This design was run with modified .lib files in place of the original ASAP7 PDK's. Gate delays, capacitances and power were changed (see the excerpt below), so these are not the results of the original ASAP7. The PDK's .lef, .gds and wire RC files are unchanged.

`src/rtl/exu_muldiv_ctrl_pkg.sv`:
```
// Shared types and constants for the RV32M iterative multiply/divide unit.
// Info-bus field indices, FSM states and result-select codes.
package exu_muldiv_ctrl_pkg;

  localparam int MD_XLEN              = 32;
  localparam int RFIDX_WIDTH          = 5;
  localparam int DECINFO_MULDIV_WIDTH = 8;

  localparam int DECINFO_MULDIV_MUL    = 0;
  localparam int DECINFO_MULDIV_MULH   = 1;
  localparam int DECINFO_MULDIV_MULHSU = 2;
  localparam int DECINFO_MULDIV_MULHU  = 3;
  localparam int DECINFO_MULDIV_DIV    = 4;
  localparam int DECINFO_MULDIV_DIVU   = 5;
  localparam int DECINFO_MULDIV_REM    = 6;
  localparam int DECINFO_MULDIV_REMU   = 7;

  typedef enum logic [1:0] {
    MULDIV_ST_IDLE,
    MULDIV_ST_EXEC,
    MULDIV_ST_FIXUP,
    MULDIV_ST_WBCK
  } muldiv_st_e;

  typedef enum logic [1:0] {
    RES_LO,
    RES_HI,
    RES_QUO,
    RES_REM
  } res_sel_e;

endpackage

```
`src/rtl/exu_muldiv_ctrl_step.sv`:
```
// One radix-2 iteration: shift-add for multiply (acc = {hi, multiplier}),
// restoring subtract for divide (acc = {remainder, dividend/quotient}).
module exu_muldiv_ctrl_step #(
  parameter int XLEN = 32
) (
  input  logic              is_mul_i,
  input  logic [2*XLEN-1:0] acc_i,
  input  logic [XLEN-1:0]   b_i,
  output logic [2*XLEN-1:0] acc_o
);

  logic [XLEN:0] sum;
  logic [XLEN:0] top;
  logic [XLEN:0] diff;

  // Both families evaluated; the op class picks one.
  always_comb begin
    sum  = {1'b0, acc_i[2*XLEN-1:XLEN]};
    if (acc_i[0]) sum = sum + {1'b0, b_i};
    top  = acc_i[2*XLEN-1:XLEN-1];
    diff = top - {1'b0, b_i};
    if (is_mul_i)
      acc_o = {sum, acc_i[XLEN-1:1]};
    else if (!diff[XLEN])
      acc_o = {diff[XLEN-1:0], acc_i[XLEN-2:0], 1'b1};
    else
      acc_o = {acc_i[2*XLEN-2:0], 1'b0};
  end

endmodule

```
`src/rtl/exu_muldiv_ctrl.sv`:
```
// Iterative RV32M mul/div sequencer: IDLE -> EXEC -> FIXUP -> WBCK.
// Optional MULDIV_B2B_EN reuses the last raw result for a paired op.
module exu_muldiv_ctrl
  import exu_muldiv_ctrl_pkg::*;
#(
  parameter int XLEN   = MD_XLEN,
  parameter int INFO_W = DECINFO_MULDIV_WIDTH
) (
  input  logic                   clk,
  input  logic                   rst_n,
  input  logic                   i_valid,
  output logic                   o_ready,
  input  logic [INFO_W-1:0]      i_info,
  input  logic [XLEN-1:0]        i_rs1,
  input  logic [XLEN-1:0]        i_rs2,
  input  logic [RFIDX_WIDTH-1:0] i_rdidx,
  input  logic                   i_flush,
  output logic                   o_busy,
  output logic                   o_wbck_valid,
  input  logic                   i_wbck_ready,
  output logic [XLEN-1:0]        o_wbck_wdat,
  output logic [RFIDX_WIDTH-1:0] o_wbck_rdidx
);

  localparam int CNT_W = $clog2(XLEN) + 1;
  localparam logic [CNT_W-1:0] CNT_LAST = CNT_W'(XLEN - 1);
  localparam logic [XLEN-1:0] SMIN = {1'b1, {(XLEN-1){1'b0}}};

  muldiv_st_e             st_q, st_d;
  logic [CNT_W-1:0]       cnt_q, cnt_d;
  logic                   is_mul_q, neg_q;
  res_sel_e               sel_q, sel_d;
  logic [2*XLEN-1:0]      acc_q, acc_nxt, acc_init, prod;
  logic [XLEN-1:0]        b_q, wdat_q, res, spec_res;
  logic [RFIDX_WIDTH-1:0] rdidx_q;

  logic op_mul, op_mulh, op_mulhsu, op_mulhu;
  logic op_div, op_divu, op_rem, op_remu;
  logic is_mul, rs1_sgn, rs2_sgn, a_neg, b_neg, neg_d;
  logic div0, ovf, special, accept, hit;
  logic [XLEN-1:0] a_abs, b_abs;

  assign op_mul    = i_info[DECINFO_MULDIV_MUL];
  assign op_mulh   = i_info[DECINFO_MULDIV_MULH];
  assign op_mulhsu = i_info[DECINFO_MULDIV_MULHSU];
  assign op_mulhu  = i_info[DECINFO_MULDIV_MULHU];
  assign op_div    = i_info[DECINFO_MULDIV_DIV];
  assign op_divu   = i_info[DECINFO_MULDIV_DIVU];
  assign op_rem    = i_info[DECINFO_MULDIV_REM];
  assign op_remu   = i_info[DECINFO_MULDIV_REMU];

  // MUL's low half is sign-agnostic, so it shares MULH's signed class.
  assign is_mul  = op_mul | op_mulh | op_mulhsu | op_mulhu;
  assign rs1_sgn = op_mul | op_mulh | op_mulhsu | op_div | op_rem;
  assign rs2_sgn = op_mul | op_mulh | op_div | op_rem;
  assign a_neg   = rs1_sgn & i_rs1[XLEN-1];
  assign b_neg   = rs2_sgn & i_rs2[XLEN-1];
  assign a_abs   = a_neg ? -i_rs1 : i_rs1;
  assign b_abs   = b_neg ? -i_rs2 : i_rs2;
  assign neg_d   = (op_rem | op_remu) ? a_neg : (a_neg ^ b_neg);

  assign div0    = ~is_mul & (i_rs2 == '0);
  assign ovf     = (op_div | op_rem) & (i_rs1 == SMIN) & (&i_rs2);
  assign special = div0 | ovf;
  assign accept  = i_valid & o_ready;

  // Result class decoded from the one-hot info bus.
  always_comb begin
    sel_d = RES_LO;
    unique case (1'b1)
      op_mul:                        sel_d = RES_LO;
      op_mulh, op_mulhsu, op_mulhu:  sel_d = RES_HI;
      op_div, op_divu:               sel_d = RES_QUO;
      op_rem, op_remu:               sel_d = RES_REM;
      default:                       sel_d = RES_LO;
    endcase
  end

  // Short-circuit results for divide-by-zero and signed overflow.
  always_comb begin
    spec_res = '0;
    if (div0)
      spec_res = (op_div | op_divu) ? '1 : i_rs1;
    else if (op_div)
      spec_res = SMIN;
  end

`ifdef MULDIV_B2B_EN
  logic [2:0]        cls_d, cls_q, b2b_cls_q;
  logic [XLEN-1:0]   rs1_q, rs2_q, b2b_rs1_q, b2b_rs2_q;
  logic [2*XLEN-1:0] b2b_acc_q;
  logic              b2b_vld_q;

  assign cls_d = {is_mul, rs1_sgn, rs2_sgn};
  assign hit   = b2b_vld_q & (b2b_cls_q == cls_d) &
                 (b2b_rs1_q == i_rs1) & (b2b_rs2_q == i_rs2);
  assign acc_init = hit ? b2b_acc_q : {{XLEN{1'b0}}, a_abs};

  // Capture tags on accept; keep the raw result once FIXUP is reached.
  always_ff @(posedge clk or negedge rst_n) begin
    if (!rst_n) begin
      cls_q     <= '0;
      rs1_q     <= '0;
      rs2_q     <= '0;
      b2b_cls_q <= '0;
      b2b_rs1_q <= '0;
      b2b_rs2_q <= '0;
      b2b_acc_q <= '0;
      b2b_vld_q <= 1'b0;
    end else if (i_flush) begin
      b2b_vld_q <= 1'b0;
    end else begin
      if (accept) begin
        cls_q <= cls_d;
        rs1_q <= i_rs1;
        rs2_q <= i_rs2;
      end
      if (st_q == MULDIV_ST_FIXUP) begin
        b2b_vld_q <= 1'b1;
        b2b_cls_q <= cls_q;
        b2b_rs1_q <= rs1_q;
        b2b_rs2_q <= rs2_q;
        b2b_acc_q <= acc_q;
      end
    end
  end
`else
  assign hit      = 1'b0;
  assign acc_init = {{XLEN{1'b0}}, a_abs};
`endif

  exu_muldiv_ctrl_step #(.XLEN(XLEN)) u_step (
    .is_mul_i (is_mul_q),
    .acc_i    (acc_q),
    .b_i      (b_q),
    .acc_o    (acc_nxt)
  );

  // Sign correction and half/quotient/remainder selection.
  always_comb begin
    prod = neg_q ? -acc_q : acc_q;
    res  = '0;
    unique case (sel_q)
      RES_LO:  res = prod[XLEN-1:0];
      RES_HI:  res = prod[2*XLEN-1:XLEN];
      RES_QUO: res = neg_q ? -acc_q[XLEN-1:0] : acc_q[XLEN-1:0];
      RES_REM: res = neg_q ? -acc_q[2*XLEN-1:XLEN]
                           : acc_q[2*XLEN-1:XLEN];
      default: res = '0;
    endcase
  end

  assign cnt_d = (st_q == MULDIV_ST_EXEC && !i_flush && cnt_q != CNT_LAST)
               ? cnt_q + 1'b1 : '0;

  // State and iteration counter.
  always_ff @(posedge clk or negedge rst_n) begin
    if (!rst_n) begin
      st_q  <= MULDIV_ST_IDLE;
      cnt_q <= '0;
    end else begin
      st_q  <= st_d;
      cnt_q <= cnt_d;
    end
  end

  // Next-state; flush overrides everything.
  always_comb begin
    st_d = st_q;
    if (i_flush) begin
      st_d = MULDIV_ST_IDLE;
    end else begin
      unique case (st_q)
        MULDIV_ST_IDLE:
          if (i_valid)
            st_d = special ? MULDIV_ST_WBCK :
                   hit     ? MULDIV_ST_FIXUP : MULDIV_ST_EXEC;
        MULDIV_ST_EXEC:
          if (cnt_q == CNT_LAST) st_d = MULDIV_ST_FIXUP;
        MULDIV_ST_FIXUP:
          st_d = MULDIV_ST_WBCK;
        MULDIV_ST_WBCK:
          if (i_wbck_ready) st_d = MULDIV_ST_IDLE;
        default:
          st_d = MULDIV_ST_IDLE;
      endcase
    end
  end

  // Handshake outputs; a flush also masks a pending writeback.
  always_comb begin
    o_ready      = (st_q == MULDIV_ST_IDLE) & ~i_flush;
    o_busy       = (st_q != MULDIV_ST_IDLE);
    o_wbck_valid = (st_q == MULDIV_ST_WBCK) & ~i_flush;
  end

  // Operand capture, iteration and result register.
  always_ff @(posedge clk or negedge rst_n) begin
    if (!rst_n) begin
      rdidx_q  <= '0;
      is_mul_q <= 1'b0;
      neg_q    <= 1'b0;
      sel_q    <= RES_LO;
      b_q      <= '0;
      acc_q    <= '0;
      wdat_q   <= '0;
    end else if (accept) begin
      rdidx_q  <= i_rdidx;
      is_mul_q <= is_mul;
      neg_q    <= neg_d;
      sel_q    <= sel_d;
      b_q      <= b_abs;
      acc_q    <= acc_init;
      if (special) wdat_q <= spec_res;
    end else if (st_q == MULDIV_ST_EXEC) begin
      acc_q <= acc_nxt;
    end else if (st_q == MULDIV_ST_FIXUP && !i_flush) begin
      wdat_q <= res;
    end
  end

  assign o_wbck_wdat  = wdat_q;
  assign o_wbck_rdidx = rdidx_q;

endmodule

```
`config.mk`:
```
export PLATFORM = asap7
export DESIGN_NAME = exu_muldiv_ctrl
export DESIGN_NICKNAME = d
export VERILOG_FILES = /design/src/rtl/exu_muldiv_ctrl_pkg.sv /design/src/rtl/exu_muldiv_ctrl_step.sv /design/src/rtl/exu_muldiv_ctrl.sv
export SDC_FILE = /design/constraint.sdc
export NUM_CORES = 1
export LEC_CHECK = 0
export ABC_AREA = 1
export BC_NLDM_LIB_FILES = /design/modified/asap7sc7p5t_AO_RVT_FF_nldm_211120.lib /design/modified/asap7sc7p5t_INVBUF_RVT_FF_nldm_220122.lib /design/modified/asap7sc7p5t_OA_RVT_FF_nldm_211120.lib /design/modified/asap7sc7p5t_SIMPLE_RVT_FF_nldm_211120.lib /design/modified/asap7sc7p5t_SEQ_RVT_FF_nldm_220123.lib
export BUFFER_PORTS_ARGS = -buffer_cell BUFx2_ASAP7_75t_R
export CAP_MARGIN = 10
export CORE_MARGIN = 1.2
export CORE_UTILIZATION = 30
export CORNER = BC
export DETAILED_ROUTE_END_ITERATION = 7
export GPL_ROUTABILITY_DRIVEN = 1
export GPL_TIMING_DRIVEN = 1
export SLEW_MARGIN = 10
export SYNTH_ARGS = -nofsm -noshare
export SYNTH_HDL_FRONTEND = slang
export SYNTH_SLANG_ARGS = --single-unit
```
`constraint.sdc`:
```
# times in ps, capacitances in fF
create_clock -name clk -period 360 [get_ports clk]
set_clock_uncertainty 5 [all_clocks]
set_input_delay 0 -clock clk [delete_from_list [all_inputs] [get_ports clk]]
set_output_delay 0 -clock clk [all_outputs]
set_load 5 [all_outputs]
```
`asap7_excerpts/config.mk`:
```
# Excerpt of asap7/config.mk
# A value set with ?= is a default, which the design's own settings replace.
export DONT_USE_CELLS          = *x1p*_ASAP7* *xp*_ASAP7*
export DONT_USE_CELLS          += SDF* ICG*
export PLACE_DENSITY ?= 0.60
export MIN_ROUTING_LAYER       ?= M2
export MIN_CLK_ROUTING_LAYER   ?= M4
export MAX_ROUTING_LAYER       ?= M7
```
`asap7_excerpts/tech.lef`:
```
# Excerpt of asap7/lef/asap7_tech_1x_201209.lef
LAYER M2
  TYPE ROUTING ;
  DIRECTION HORIZONTAL ;
  WIDTH 0.018 ;
  PITCH 0.045 0.036 ;
END M2
LAYER M3
  TYPE ROUTING ;
  DIRECTION VERTICAL ;
  PITCH 0.036 ;
  WIDTH 0.018 ;
END M3
LAYER M4
  TYPE ROUTING ;
  DIRECTION HORIZONTAL ;
  PITCH 0.048 ;
  WIDTH 0.024 ;
END M4
LAYER M5
  TYPE ROUTING ;
  DIRECTION VERTICAL ;
  PITCH 0.048 ;
  WIDTH 0.024 ;
END M5
LAYER M6
  TYPE ROUTING ;
  DIRECTION HORIZONTAL ;
  PITCH 0.064 ;
  WIDTH 0.032 ;
END M6
LAYER M7
  TYPE ROUTING ;
  DIRECTION VERTICAL ;
  PITCH 0.064 ;
  WIDTH 0.032 ;
  TYPE ROUTING ;
  DIRECTION VERTICAL ;
END M7
# Excerpt of asap7/lef/asap7sc7p5t_28_R_1x_220121a.lef
SITE asap7sc7p5t
  CLASS CORE ;
  SIZE 0.054 BY 0.270 ;
END asap7sc7p5t
```
`asap7_excerpts/setRC.tcl`:
```
# Excerpt of asap7/setRC.tcl
# Resistance in kohm and capacitance in fF, per um of wire. Final timing uses extracted values instead.
set_layer_rc -layer M2 -resistance 4.62311E-02 -capacitance 1.84542E-01
set_layer_rc -layer M3 -resistance 3.63251E-02 -capacitance 1.53955E-01
set_layer_rc -layer M4 -resistance 2.03083E-02 -capacitance 1.89434E-01
set_layer_rc -layer M5 -resistance 1.93005E-02 -capacitance 1.71593E-01
set_layer_rc -layer M6 -resistance 1.18619E-02 -capacitance 1.76146E-01
set_layer_rc -layer M7 -resistance 1.25311E-02 -capacitance 1.47030E-01
set_wire_rc -signal -resistance 3.23151E-02 -capacitance 1.73323E-01
set_wire_rc -clock -resistance 5.13971E-02 -capacitance 1.44549E-01
```
`asap7_excerpts/modified/cells.lib`:
```
/* modified .lib (not the original values) */
/* An excerpt, not the whole library; the values are the modified ones that the flow read. Cells:
   for some kinds of gate, the type with the most total area after synthesis (run 1). It also covers
   part of the worst setup path after layout (run 1). Delay tables are given for some arcs of that
   path, cut to the rows and columns near its slews and loads. Where several tables fit an arc's
   edges, the slowest sets its delay; tables that set no delay on this path are left out. The other
   tables are samples, cut to their first index points. Units and nominal conditions, the same in
   each file, are given once. Other cells, attributes and tables are omitted. */
/* /design/modified/asap7sc7p5t_AO_RVT_FF_nldm_211120.lib (modified) */
library (asap7sc7p5t_AO_RVT_FF_nldm_211120) {
  delay_model : table_lookup;
  capacitive_load_unit (1,ff);
  leakage_power_unit : "1pW";
  time_unit : "1ps";
  voltage_unit : "1V";
  nom_voltage : 0.77;
  lu_table_template (delay_template_7x7_x1) {
    variable_1 : input_net_transition;
    variable_2 : total_output_net_capacitance;
  }
  power_lut_template (power_template_7x7_x1) {
    variable_1 : input_transition_time;
    variable_2 : total_output_net_capacitance;
  }
  cell (AOI21x1_ASAP7_75t_R) {
    area : 0.11664;
    leakage_power () {
      value : 52.5152;
    }
    pin (Y) {
      direction : output;
      function : "(!A1 * !B) + (!A2 * !B)";
      timing () {
        related_pin : "A1";
        timing_sense : negative_unate;
        timing_type : combinational;
        cell_fall (delay_template_7x7_x1) {
          index_1 ("10, 20, 40");
          index_2 ("0.72, 1.44, 2.88, 5.76, 11.52");
          values ( \
            "7.69023, 9.24866, 12.1756, 17.986, 29.4438", \
            "9.59539, 11.6772, 15.1407, 21.0177, 32.4802", \
            "11.9973, 14.7353, 19.315, 26.7816, 38.7361" \
          );
        }
      }
      internal_power () {
        related_pin : "B";
        when : "(!A1 * !A2)";
        rise_power (power_template_7x7_x1) {
          index_1 ("5, 10, 20");
          index_2 ("0.36, 0.72, 1.44");
          values ( \
            "0.295568, 0.29992, 0.304442", \
            "0.290594, 0.293008, 0.297267", \
            "0.294457, 0.29532, 0.29687" \
          );
        }
      }
    }
    pin (A1) {
      direction : input;
      capacitance : 1.26459;
    }
    pin (A2) {
      direction : input;
      capacitance : 1.11157;
    }
    pin (B) {
      direction : input;
      capacitance : 1.26645;
    }
  }
}
/* /design/modified/asap7sc7p5t_INVBUF_RVT_FF_nldm_220122.lib (modified) */
library (asap7sc7p5t_INVBUF_RVT_FF_nldm_211120) {
  lu_table_template (delay_template_7x7_x1) {
    variable_1 : input_net_transition;
    variable_2 : total_output_net_capacitance;
  }
  cell (BUFx2_ASAP7_75t_R) {
    area : 0.0729;
    leakage_power () {
      value : 37.4008;
    }
    pin (Y) {
      direction : output;
      function : "A";
    }
    pin (A) {
      direction : input;
      capacitance : 0.588583;
    }
  }
  cell (BUFx3_ASAP7_75t_R) {
    area : 0.08748;
    pin (Y) {
      direction : output;
      function : "A";
      timing () {
        related_pin : "A";
        timing_sense : positive_unate;
        timing_type : combinational;
        cell_fall (delay_template_7x7_x1) {
          index_1 ("20, 40");
          index_2 ("2.88, 5.76, 11.52");
          values ( \
            "16.4484, 18.8644, 23.1475", \
            "20.6422, 23.1655, 27.5328" \
          );
        }
      }
    }
    pin (A) {
      direction : input;
      capacitance : 0.707383;
    }
  }
  cell (INVx1_ASAP7_75t_R) {
    area : 0.04374;
    leakage_power () {
      value : 15.3296;
    }
    pin (Y) {
      direction : output;
      function : "!A";
    }
    pin (A) {
      direction : input;
      capacitance : 0.957202;
    }
  }
  cell (INVx2_ASAP7_75t_R) {
    area : 0.05832;
    pin (Y) {
      direction : output;
      function : "!A";
      timing () {
        related_pin : "A";
        timing_sense : negative_unate;
        timing_type : combinational;
        cell_rise (delay_template_7x7_x1) {
          index_1 ("10, 20, 40");
          index_2 ("1.44, 2.88, 5.76");
          values ( \
            "7.59571, 10.3204, 14.9198", \
            "9.99333, 13.6281, 19.1651", \
            "13.2834, 18.0908, 25.6037" \
          );
        }
      }
    }
    pin (A) {
      direction : input;
      capacitance : 1.84863;
    }
  }
}
/* /design/modified/asap7sc7p5t_OA_RVT_FF_nldm_211120.lib (modified) */
library (asap7sc7p5t_OA_RVT_FF_nldm_211120) {
  lu_table_template (delay_template_7x7_x1) {
    variable_1 : input_net_transition;
    variable_2 : total_output_net_capacitance;
  }
  cell (OAI21x1_ASAP7_75t_R) {
    area : 0.11664;
    leakage_power () {
      value : 60.4392;
    }
    pin (Y) {
      direction : output;
      function : "(!A1 * !A2) + (!B)";
      timing () {
        related_pin : "A2";
        timing_sense : negative_unate;
        timing_type : combinational;
        cell_fall (delay_template_7x7_x1) {
          index_1 ("10, 20");
          index_2 ("2.88, 5.76");
          values ( \
            "11.3177, 16.9826", \
            "13.0988, 18.9719" \
          );
        }
      }
    }
    pin (A1) {
      direction : input;
      capacitance : 1.54901;
    }
    pin (A2) {
      direction : input;
      capacitance : 1.34865;
    }
    pin (B) {
      direction : input;
      capacitance : 1.72361;
    }
  }
}
/* /design/modified/asap7sc7p5t_SIMPLE_RVT_FF_nldm_211120.lib (modified) */
library (asap7sc7p5t_SIMPLE_RVT_FF_nldm_250407) {
  lu_table_template (delay_template_7x7) {
    variable_1 : input_net_transition;
    variable_2 : total_output_net_capacitance;
  }
  power_lut_template (power_template_7x7) {
    variable_1 : input_transition_time;
    variable_2 : total_output_net_capacitance;
  }
  cell (AND2x2_ASAP7_75t_R) {
    area : 0.08748;
    cell_leakage_power : 45.6947;
    leakage_power () {
      value : 45.6947;
    }
    pin (Y) {
      direction : output;
      function : "(A * B)";
    }
    pin (A) {
      direction : input;
      capacitance : 0.610769;
    }
    pin (B) {
      direction : input;
      capacitance : 0.623172;
    }
  }
  cell (AND2x6_ASAP7_75t_R) {
    area : 0.17496;
    pin (Y) {
      direction : output;
      function : "(A * B)";
      timing () {
        related_pin : "A";
        timing_sense : positive_unate;
        timing_type : combinational;
        cell_fall (delay_template_7x7) {
          index_1 ("10, 20");
          index_2 ("5.76, 11.52, 23.04");
          values ( \
            "23.0343, 26.5585, 32.5552", \
            "27.051, 30.5599, 36.5661" \
          );
        }
      }
    }
    pin (A) {
      direction : input;
      capacitance : 1.21827;
    }
    pin (B) {
      direction : input;
      capacitance : 1.17384;
    }
  }
  cell (FAx1_ASAP7_75t_R) {
    area : 0.20412;
    cell_leakage_power : 62.5349;
    leakage_power () {
      value : 62.5349;
    }
    pin (CON) {
      direction : output;
      function : "(!A * !B) + (!A * !CI) + (!B * !CI)";
      timing () {
        related_pin : "A";
        timing_sense : negative_unate;
        timing_type : combinational;
        when : "(B * !CI)";
        cell_rise (delay_template_7x7) {
          index_1 ("5, 10, 20");
          index_2 ("0.72, 1.44, 2.88, 5.76");
          values ( \
            "20.0859, 25.4912, 36.1829, 57.4364", \
            "22.0226, 27.446, 38.1694, 59.4593", \
            "25.5653, 30.9884, 41.7388, 63.0804" \
          );
        }
      }
    }
    pin (SN) {
      direction : output;
      function : "(A * B * !CI) + (A * !B * CI) + (!A * B * CI) + (!A * !B * !CI)";
    }
    pin (A) {
      direction : input;
      capacitance : 2.5541;
    }
    pin (B) {
      direction : input;
      capacitance : 2.80247;
    }
    pin (CI) {
      direction : input;
      capacitance : 2.06411;
    }
  }
  cell (NAND2x1_ASAP7_75t_R) {
    area : 0.08748;
    cell_leakage_power : 32.8603;
    leakage_power () {
      value : 32.8603;
    }
    pin (Y) {
      direction : output;
      function : "(!A) + (!B)";
      timing () {
        related_pin : "A";
        timing_sense : negative_unate;
        timing_type : combinational;
        cell_rise (delay_template_7x7) {
          index_1 ("5, 10, 20");
          index_2 ("0.72, 1.44");
          values ( \
            "9.92632, 12.4892", \
            "12.0243, 14.6025", \
            "15.7367, 18.8044" \
          );
        }
      }
      internal_power () {
        related_pin : "B";
        rise_power (power_template_7x7) {
          index_1 ("5, 10, 20");
          index_2 ("0.72, 1.44");
          values ( \
            "0.139856, 0.152907", \
            "0.127557, 0.13888", \
            "0.123209, 0.129983" \
          );
        }
      }
    }
    pin (A) {
      direction : input;
      capacitance : 1.5861;
    }
    pin (B) {
      direction : input;
      capacitance : 1.58841;
    }
  }
  cell (NOR2x1_ASAP7_75t_R) {
    area : 0.08748;
    cell_leakage_power : 18.3492;
    leakage_power () {
      value : 18.3492;
    }
    pin (Y) {
      direction : output;
      function : "(!A * !B)";
      timing () {
        related_pin : "A";
        timing_sense : negative_unate;
        timing_type : combinational;
        cell_rise (delay_template_7x7) {
          index_1 ("5, 10");
          index_2 ("0.72, 1.44");
          values ( \
            "10.0907, 12.9001", \
            "11.9032, 14.8023" \
          );
        }
      }
    }
    pin (A) {
      direction : input;
      capacitance : 1.38359;
    }
    pin (B) {
      direction : input;
      capacitance : 1.40232;
    }
  }
  cell (OR2x6_ASAP7_75t_R) {
    area : 0.17496;
    pin (Y) {
      direction : output;
      function : "(A) + (B)";
      timing () {
        related_pin : "B";
        timing_sense : positive_unate;
        timing_type : combinational;
        cell_fall (delay_template_7x7) {
          index_1 ("10, 20, 40");
          index_2 ("2.88, 5.76, 11.52");
          values ( \
            "19.5842, 21.6025, 24.8864", \
            "21.9088, 23.9224, 27.1993", \
            "25.7401, 27.8116, 31.1491" \
          );
        }
      }
    }
    pin (A) {
      direction : input;
      capacitance : 1.52476;
    }
    pin (B) {
      direction : input;
      capacitance : 1.51825;
    }
  }
  cell (OR4x1_ASAP7_75t_R) {
    area : 0.10206;
    cell_leakage_power : 30.7305;
    leakage_power () {
      value : 30.7305;
    }
    pin (Y) {
      direction : output;
      function : "(A) + (B) + (C) + (D)";
    }
    pin (A) {
      direction : input;
      capacitance : 0.899994;
    }
    pin (B) {
      direction : input;
      capacitance : 0.840694;
    }
    pin (C) {
      direction : input;
      capacitance : 0.838898;
    }
    pin (D) {
      direction : input;
      capacitance : 0.863707;
    }
  }
  cell (TIEHIx1_ASAP7_75t_R) {
    area : 0.04374;
    cell_leakage_power : 0.510259;
    leakage_power () {
      value : 0.510259;
    }
    pin (H) {
      direction : output;
      function : "1";
    }
  }
  cell (XOR2x2_ASAP7_75t_R) {
    area : 0.16038;
    cell_leakage_power : 61.5108;
    leakage_power () {
      value : 61.5108;
    }
    pin (Y) {
      direction : output;
      function : "(A * !B) + (!A * B)";
      timing () {
        related_pin : "A";
        timing_sense : non_unate;
        timing_type : combinational;
        cell_rise (delay_template_7x7) {
          index_1 ("5, 10, 20");
          index_2 ("1.44, 2.88, 5.76");
          values ( \
            "36.8493, 40.9734, 47.9938", \
            "39.19, 43.3207, 50.3397", \
            "43.2609, 47.395, 54.4184" \
          );
        }
      }
    }
    pin (A) {
      direction : input;
      capacitance : 1.28462;
    }
    pin (B) {
      direction : input;
      capacitance : 1.39544;
    }
  }
}
/* /design/modified/asap7sc7p5t_SEQ_RVT_FF_nldm_220123.lib (modified) */
library (asap7sc7p5t_SEQ_RVT_FF_nldm_220123) {
  lu_table_template (delay_template_7x7) {
    variable_1 : input_net_transition;
    variable_2 : total_output_net_capacitance;
  }
  power_lut_template (passive_power_template_7x1) {
    variable_1 : input_transition_time;
  }
  cell (DFFASRHQNx1_ASAP7_75t_R) {
    area : 0.37908;
    leakage_power () {
      value : 114.403;
    }
    pin (QN) {
      direction : output;
      function : "IQN";
      timing () {
        related_pin : "CLK";
        timing_sense : non_unate;
        timing_type : rising_edge;
        cell_rise (delay_template_7x7) {
          index_1 ("5, 10, 20");
          index_2 ("0.72, 1.44, 2.88");
          values ( \
            "31.0329, 33.9997, 38.8965", \
            "32.3056, 35.2808, 40.1801", \
            "34.5801, 37.5557, 42.4545" \
          );
        }
      }
    }
    pin (CLK) {
      direction : input;
      capacitance : 0.644035;
      internal_power () {
        when : "(!D * !RESETN * !SETN * !QN)";
        rise_power (passive_power_template_7x1) {
          index_1 ("5, 10");
          values ( \
            "0.3345, 0.32966" \
          );
        }
      }
    }
    pin (D) {
      direction : input;
      capacitance : 0.797989;
    }
    pin (RESETN) {
      direction : input;
      capacitance : 1.02772;
    }
    pin (SETN) {
      direction : input;
      capacitance : 1.49051;
    }
    ff (IQN,IQNN) {
      clear : "!SETN";
      clocked_on : "CLK";
      next_state : "!D";
      preset : "!RESETN";
    }
  }
}
```
The following results are with the modified .lib, not the original.
# ---- Use of the excerpt's cells after synthesis (run 1)
# lib_cell n total_area_um2
set synth_cells_by_type {}
lappend synth_cells_by_type {DFFASRHQNx1 145 54.967}
lappend synth_cells_by_type {AOI21x1 256 29.860}
lappend synth_cells_by_type {NAND2x1 219 19.158}
lappend synth_cells_by_type {OAI21x1 158 18.429}
lappend synth_cells_by_type {AND2x2 206 18.021}
lappend synth_cells_by_type {NOR2x1 155 13.559}
lappend synth_cells_by_type {XOR2x2 84 13.472}
lappend synth_cells_by_type {INVx1 303 13.253}
lappend synth_cells_by_type {BUFx2 118 8.602}
lappend synth_cells_by_type {OR4x1 54 5.511}
lappend synth_cells_by_type {BUFx3 40 3.499}
lappend synth_cells_by_type {FAx1 2 0.408}
lappend synth_cells_by_type {INVx2 7 0.408}
lappend synth_cells_by_type {OR2x6 1 0.175}
lappend synth_cells_by_type {TIEHIx1 1 0.044}
lappend synth_cells_by_type {{types not in the excerpt (34)} 780 83.296}
lappend synth_cells_by_type {{all cells} 2529 282.662}

# ---- Slew, load and delay along the final worst setup path (run 1)
# Extracted parasitics: loads include the wires, and delays are computed at the effective capacitance, not at the whole load.
dict set report layout_path_start {
  path_kind {reg-to-reg}
  launch_clk_at_ps 60.3
}
# lib_cell pins edge_in_out input_wire_delay_ps input_slew_ps load_cap_fF arc_delay_ps out_arrival_ps
set layout_path_arcs {}
lappend layout_path_arcs {DFFASRHQNx1 CLK->QN rise->rise 0.0 12.3 1.73 36.8 97.0}
lappend layout_path_arcs {INVx1 A->Y rise->fall 0.1 17.1 1.41 11.3 108.4}
lappend layout_path_arcs {AND2x2 A->Y fall->fall 0.1 13.7 3.47 24.1 132.6}
lappend layout_path_arcs {FAx1 A->CON fall->rise 0.3 14.6 1.61 30.4 163.3}
lappend layout_path_arcs {AND3x2 C->Y rise->rise 0.0 51.8 3.09 34.0 197.4}
lappend layout_path_arcs {OAI21x1 A2->Y rise->fall 0.2 18.7 3.23 13.4 211.0}
lappend layout_path_arcs {INVx2 A->Y fall->rise 0.5 20.0 1.39 9.8 221.3}
lappend layout_path_arcs {AOI21x1 A1->Y rise->fall 0.1 11.4 2.28 11.2 232.6}
lappend layout_path_arcs {OAI21x1 A2->Y fall->rise 0.4 16.8 2.79 15.3 248.4}
lappend layout_path_arcs {AOI21x1 A1->Y rise->fall 0.6 22.9 5.79 21.7 270.7}
lappend layout_path_arcs {OR2x6 B->Y fall->fall 0.5 32.6 5.52 26.0 297.2}
lappend layout_path_arcs {AND2x6 A->Y fall->fall 0.3 13.2 22.37 32.0 329.5}
lappend layout_path_arcs {BUFx3 A->Y fall->fall 1.7 30.7 4.91 20.3 351.5}
lappend layout_path_arcs {AOI21x1 A2->Y fall->rise 0.2 11.1 1.28 10.5 362.1}
lappend layout_path_arcs {AOI21x1 A1->Y rise->fall 0.1 23.3 1.42 12.1 374.3}
lappend layout_path_arcs {OAI21x1 A2->Y fall->rise 0.1 14.5 1.02 10.2 384.6}
dict set report layout_capture {
  t_arrival_ps 384.7
  required_time_ps 395.7
  path_slack_ps 11.0
}

The following results are with the modified .lib, not the original.
==> results of run 1 <==
## worst register-to-register path: stages, from the launching register on
cell and delay [ps]:
DFFASRHQNx1 37, INVx1 11, AND2x2 24, FAx1 31
AND3x2 34, OAI21x1 14, INVx2 10, AOI21x1 11
OAI21x1 16, AOI21x1 22, OR2x6 27, AND2x6 32
BUFx3 22, AOI21x1 11, AOI21x1 12, OAI21x1 10
## how the worst min path moves through the flow
stage / end / slack (ps) / cells after the start
after global placement: b_q[1]$_DFFE_PN0P_ / 20 / 3
after floorplan: acc_q[0]$_DFFE_PN0P_ / -19 / 0
after global routing: acc_q[28]$_DFFE_PN0P_ / 0.3 / 5
final: b_q[28]$_DFFE_PN0P_ / -3 / 5
after CTS: acc_q[4]$_DFFE_PN0P_ / 0.1 / 5
after detailed placement: b_q[1]$_DFFE_PN0P_ / 20 / 3
## state kept, by name (all words and copies together) (netlist names)
signal	flops
o_wbck_rdidx	5
cnt_q	6
b_q	32
is_mul_q	1
sel_q	2
o_wbck_wdat	32
acc_q	64
st_q	2
neg_q	1
## cell type report
| cell class | instances | area share |
|---|---|---|
| Tap cell | 283 | 0.0245 |
| Clock buffer | 19 | 0.0170 |
| Tie cell | 145 | 0.0188 |
| Clock inverter | 13 | 0.00459 |
| Inverter | 313 | 0.0416 |
| Sequential cell | 145 | 0.163 |
| Timing Repair Buffer | 603 | 0.141 |
| Multi-Input combinational cell | 1885 | 0.589 |
## where the power goes
group	switching [mW]	total [mW]	internal (mW)	leakage, nW
Sequential	0.356	1.40	1.04	10.1
Clock	0.406	0.727	0.320	2.99
Combinational	5.62	8.52	2.91	87.5
Total	6.38	10.6	4.27	101
## metrics by stage
stage | hold WS, ps | std cells
2_1_floorplan | -19.2 | 2673
3_3_place_gp | 20.2 | 3072
3_5_place_dp | 19.6 | 3072
4_1_cts | 0.112 | 3365
5_1_grt | 0.334 | 3406
6_report | -2.86 | 3406
## cells in the final DEF (no fill, tap or decap), types with 14 or more instances in the layout
cell,instances
AND2x2,206
AND3x1,80
AO21x1,309
AO32x1,30
AOI211x1,35
AOI21x1,256
AOI22x1,33
BUFx16f,17
BUFx2,420
BUFx3,170
DFFASRHQNx1,145
INVx1,299
NAND2x1,219
NOR2x1,154
OA21x2,95
OAI21x1,158
OR2x2,30
OR3x1,14
OR4x1,54
OR5x1,17
TIEHIx1,145
XNOR2x2,30
XOR2x2,84
## kinds of logic after synthesis
logic type | synth area share
flops | 0.194
xor+xnor | 0.0709
fa+ha+maj | 0.00284
compound gates | 0.366
other cells | 0.000155
simple gates | 0.261
buf+inv | 0.105
## layer usage
| layer | GRT usage | up-vias | wire (µm) |
|---|---|---|---|
| M7 | 0 | - | 0 |
| M6 | 0 | 0 | 0 |
| M5 | 0.0143 | 0 | 136 |
| M4 | 0.0285 | 122 | 1070 |
| M3 | 0.198 | 1669 | 4490 |
| M2 | 0.226 | 14200 | 3350 |
| M1 | - | 9491 | - |
## timing repair
action,CTS,global route
endpoints found under the hold margin,157,41
endpoints found under the setup margin,0,17
setup buffers,0,2
hold buffers,261,39
resized for setup,0,1
==> results.sh, run 1 <==
export IMPL_status="finished, violations left"
export IMPL_violations="hold timing"
export IMPL_holdWs_ps=-2.86
export IMPL_vias=25500
export IMPL_vias_per_cell=7.48
export IMPL_cts_buffer_depth=2
export IMPL_cts_sinks=145
export IMPL_cpPeakStageDelay_ps=37
export IMPL_worst_path_max_delay_cell="DFFASRHQNx1"
export IMPL_grt_max_degree=55
export IMPL_r2r_start="b_q[0]$_DFFE_PN0P_"
export IMPL_cp_required_ps=396
export IMPL_dpl_hpwl_um=7160
export IMPL_drt_first_pass_iters=4
export IMPL_ys_async_sr_fraction=1.00
export IMPL_grt_pass1_vias=21900
export IMPL_critPathCapture="acc_q[49]$_DFFE_PN0P_"
export IMPL_ff2ff_setup_slack_ps=11
export IMPL_arrival_ps=385
export IMPL_ios=122
export IMPL_numPortBuffers=121
export IMPL_p_total_mw=10.6
export IMPL_setup_slack_ps=11.0
export IMPL_syn_area_um2=283
export IMPL_cp_max_fo=16
export IMPL_max_cap_violations=0
export IMPL_drc=0
export IMPL_hold_viol_final=2
export IMPL_ys_seq_elements=145
export IMPL_row_count=113
export IMPL_root_buffer="BUFx8"
export IMPL_cp_end_kind="flop"
export IMPL_clock_fmax_mhz=2870
export IMPL_h_tree_depth=4
export IMPL_drt_iter0_markers=424
export IMPL_grt_first_pass_wirelength_um=13100
export IMPL_worstPathCellList="INVx1 > AND2x2 > FAx1 > AND3x2 > OAI21x1 > INVx2 > AOI21x1 > OAI21x1 > AOI21x1 > OR2x6 > AND2x6 > BUFx3 > AOI21x1 > AOI21x1 > OAI21x1"
export IMPL_utilization=0.360
export IMPL_crit_type="flop to flop"
export IMPL_die_x_um=33.1
export IMPL_syn_avg_cell_area_um2=0.112
export IMPL_die_area_um2=1100
export IMPL_post_route_min_period_ps=349
export IMPL_syn_to_final_growth_pct=19.1
export IMPL_cts_tree="built"
export IMPL_reg2reg_depth=15
export IMPL_tightest_slew_ps=268
export IMPL_synth_common_cells="AO21x1, INVx1, AOI21x1"
export IMPL_nNetsFinal=3194
export IMPL_clock_latency_ps=71
export IMPL_post_drt_wl_per_cell_um=2.66
export IMPL_p_per_area_nw_per_um2=31600
export IMPL_worst_path_buf_inv=3
export IMPL_relSlewSlack=0.162
export IMPL_setup_tns_ps=0
export IMPL_path_depth=15
export IMPL_start_util=0.303
export IMPL_clkTransAtPathRegs_ps=13
export IMPL_seq_area_um2=55.0
export IMPL_ir_drop_v=0.00876
export IMPL_synth_cell_types=49
export IMPL_ys_seq_area_frac=0.194
export IMPL_gr_total_overflow=0
export IMPL_core_region_area_um2=934
export IMPL_startpoint="b_q[0]$_DFFE_PN0P_"
export IMPL_setup_viol=0
export IMPL_cellLeakagePower_nw=101
export IMPL_synth_ff_type="DFFASRHQNx1"
export IMPL_hold_path_class="primary input to flop"
export IMPL_rsz0062_at_grt="no"
export IMPL_drt_total_wl_um=9050
export IMPL_r2r_end="acc_q[49]$_DFFE_PN0P_"
export IMPL_post_route_period_util=0.969
export IMPL_synth_warnings=1
export IMPL_cp_top_family="simple AND/OR/NAND/NOR gates"
export IMPL_yosys_area_top_type="DFFASRHQNx1"
export IMPL_drtAntennaViolNets=0
export IMPL_die_h_um=33.1
export IMPL_track_usage=0.0965
export IMPL_syn_inst=2529
export IMPL_fillers=4768
export IMPL_multi_input_area_um2=198
export IMPL_antennaDiodeCount=0
export IMPL_cpMostUsedCell="AOI21x1"
export IMPL_worstSetupStartpointType="flop"
export IMPL_layout_drive_gt1_share=0.365
export IMPL_placed_area_um2=307
export IMPL_yosysMostFrequentCell="AO21x1"
export IMPL_place_gp_congestion=0.625
export IMPL_synth_top_cell_area_share=0.194
export IMPL_fin_area_um2=337
export IMPL_synth_area_top_cells="DFFASRHQNx1, AOI21x1, AO21x1"
export IMPL_slew_viol_final=0
export IMPL_pre_cts_ws_ps=11.6
export IMPL_numCtsBuffers=17
export IMPL_min_from="i_rs2[28]"
Note: power is estimated with default switching activity, not from simulation.
==> run 2, diff against run 1 <==
--- a/config.mk
+++ b/config.mk
@@ -9,7 +9,6 @@
 export BC_NLDM_LIB_FILES = /design/modified/asap7sc7p5t_AO_RVT_FF_nldm_211120.lib /design/modified/asap7sc7p5t_INVBUF_RVT_FF_nldm_220122.lib /design/modified/asap7sc7p5t_OA_RVT_FF_nldm_211120.lib /design/modified/asap7sc7p5t_SIMPLE_RVT_FF_nldm_211120.lib /design/modified/asap7sc7p5t_SEQ_RVT_FF_nldm_220123.lib
 export BUFFER_PORTS_ARGS = -buffer_cell BUFx2_ASAP7_75t_R
 export CAP_MARGIN = 10
-export CORE_MARGIN = 1.2
 export CORE_UTILIZATION = 30
 export CORNER = BC
 export DETAILED_ROUTE_END_ITERATION = 7
The following results are with the modified .lib, not the original.
==> run 2 against run 1 <==
Effect of this change: the flow now finishes without violations; critical path depth fell by 3; via count fell by 0.93%; routed wire length fell by 2.6%; critical path type unchanged; global-route usage rose by 0.18 points; sequential power barely moved.
==> results.sh, run 2 (synthesized netlist as in run 1, its figures left out) <==
export IMPL_min_to="b_q[28]$_DFFE_PN0P_"
export IMPL_holdWs_ps=3.20
export IMPL_core_region_area_um2=934
export IMPL_arrival_ps=380
export IMPL_grt_pass1_vias=21800
export IMPL_reg2reg_depth=12
export IMPL_setup_tns_ps=0
export IMPL_ir_drop_v=0.00992
export IMPL_max_cap_violations=0
export IMPL_layout_drive_gt1_share=0.352
export IMPL_mostFrequentLayoutCells="BUFx2, AO21x1, INVx1"
export IMPL_nNetsFinal=3130
export IMPL_track_usage=0.0983
export IMPL_cts_tree="built"
export IMPL_h_tree_depth=4
export IMPL_root_buffer="BUFx8"
export IMPL_antennaDiodeCount=0
export IMPL_syn_to_final_growth_pct=17.5
export IMPL_ios=122
export IMPL_tightest_slew_ps=233
export IMPL_cp_end_kind="flop"
export IMPL_cp_max_fo=11
export IMPL_grt_busiest_layer="M2"
export IMPL_place_gp_congestion=0.629
export IMPL_final_common_cell="BUFx2"
export IMPL_gr_usage_m2=0.230
export IMPL_drt_first_pass_iters=4
export IMPL_row_count=113
export IMPL_ff2ff_setup_slack_ps=14
export IMPL_drtAntennaViolNets=0
export IMPL_drt_total_wl_um=8820
export IMPL_post_route_period_util=0.961
export IMPL_use_m4=0.0261
export IMPL_die_x_um=32.7
export IMPL_hold_viol_final=0
export IMPL_drt_iter0_markers=459
export IMPL_relSlewSlack=0.271
export IMPL_crit_type="flop to flop"
export IMPL_min_from="i_rs2[28]"
export IMPL_cellLeakagePower_nw=99.1
export IMPL_post_drt_wl_per_cell_um=2.64
export IMPL_slew_viol_final=0
export IMPL_post_route_min_period_ps=346
export IMPL_regMostFlops="acc_q"
export IMPL_setup_viol=0
export IMPL_largest_register_ffs=64
export IMPL_whs_path_depth=4
export IMPL_grt_first_pass_wirelength_um=12900
export IMPL_r2r_end="acc_q[36]$_DFFE_PN0P_"
export IMPL_start_util=0.303
export IMPL_cts_buffer_depth=2
export IMPL_drc=0
export IMPL_gr_total_overflow=0
export IMPL_startpoint="acc_q[42]$_DFFE_PN0P_"
export IMPL_rsz0062_at_grt="no"
export IMPL_hold_path_class="primary input to flop"
export IMPL_use_m3=0.203
export IMPL_dpl_hpwl_um=7030
export IMPL_r2r_start="acc_q[42]$_DFFE_PN0P_"
export IMPL_die_h_um=32.7
export IMPL_grt_max_degree=56
export IMPL_vias=25200
export IMPL_clkTransAtPathRegs_ps=13
export IMPL_p_per_area_nw_per_um2=31900
export IMPL_cp_required_ps=394
export IMPL_vias_per_cell=7.55
export IMPL_status="finished clean"
export IMPL_clock_latency_ps=63
export IMPL_cts_sinks=145
export IMPL_clock_fmax_mhz=2890
export IMPL_numCtsBuffers=17
export IMPL_die_area_um2=1070
export IMPL_worstSetupStartpointType="flop"
export IMPL_numPortBuffers=121
[run 2: layout make-up]
cell class              instances  area, µm²
clock buffers                  19       5.95
clock inverters                13       1.92
fillers                      4711        602
inverters                     313       14.0
multi-input cells            1885        198
flip-flops and latches        145       55.0
well taps                     283       8.25
tie cells                     145       6.34
repair buffers                539       42.4
[run 2: report_power, final]
part	switching [mW]	internal [mW]
clock network	0.401	0.326
logic	5.58	2.90
registers	0.352	1.04
[run 2: timing repair]
item | in CTS | in global routing
setup buffers | 0 | 3
hold endpoints to repair | 216 | 0
setup endpoints to repair | 0 | 9
hold buffers | 257 | 0
resized for setup | 0 | 1
[run 2: worst max path at each step]
| stage | end | slack (ps) | cells past startpoint |
|---|---|---|---|
| 2_1_floorplan | acc_q[43]$_DFFE_PN0P_ | 4 | 15 |
| 3_3_place_gp | acc_q[60]$_DFFE_PN0P_ | 20 | 14 |
| 3_5_place_dp | o_wbck_wdat[18]$_DFFE_PN0P_ | 17 | 12 |
| 4_1_cts | o_wbck_wdat[18]$_DFFE_PN0P_ | 13 | 12 |
| 5_1_grt | acc_q[61]$_DFFE_PN0P_ | 2 | 15 |
| 6_report | acc_q[36]$_DFFE_PN0P_ | 14 | 12 |
[run 2: worst max-delay path, stage by stage (launching register included)]
cell and delay [ps]:
DFFASRHQNx1 47, XOR2x2 54, NOR2x1 22, AND2x2 28
NAND2x1 15, OAI21x1 11, AOI21x1 24, NAND2x2 23
AND2x4 35, BUFx6f 19, AOI21x1 11, AOI21x1 11
OAI21x1 10
[run 2: metrics by stage]
step / utilization / total power [mW] / instances / instance area, µm² / worst slack, ps
floorplan: - / 8.43 / 2673 / 289 / 3.81
global placement: 0.327 / 9.59 / 3050 / 305 / 19.8
detailed placement: 0.327 / 9.62 / 3050 / 305 / 17.4
CTS: 0.355 / 10.5 / 3339 / 332 / 12.7
global route: 0.356 / 10.9 / 3342 / 332 / 2.35
finish: 0.356 / 10.6 / 3342 / 332 / 13.9
[run 2: layer usage]
metal / up-vias / routed length, µm
M1: 9366 / -
M2: 14100 / 3290
M3: 1678 / 4390
M4: 130 / 969
M5: 2 / 166
M6: 0 / 3
M7: - / 0
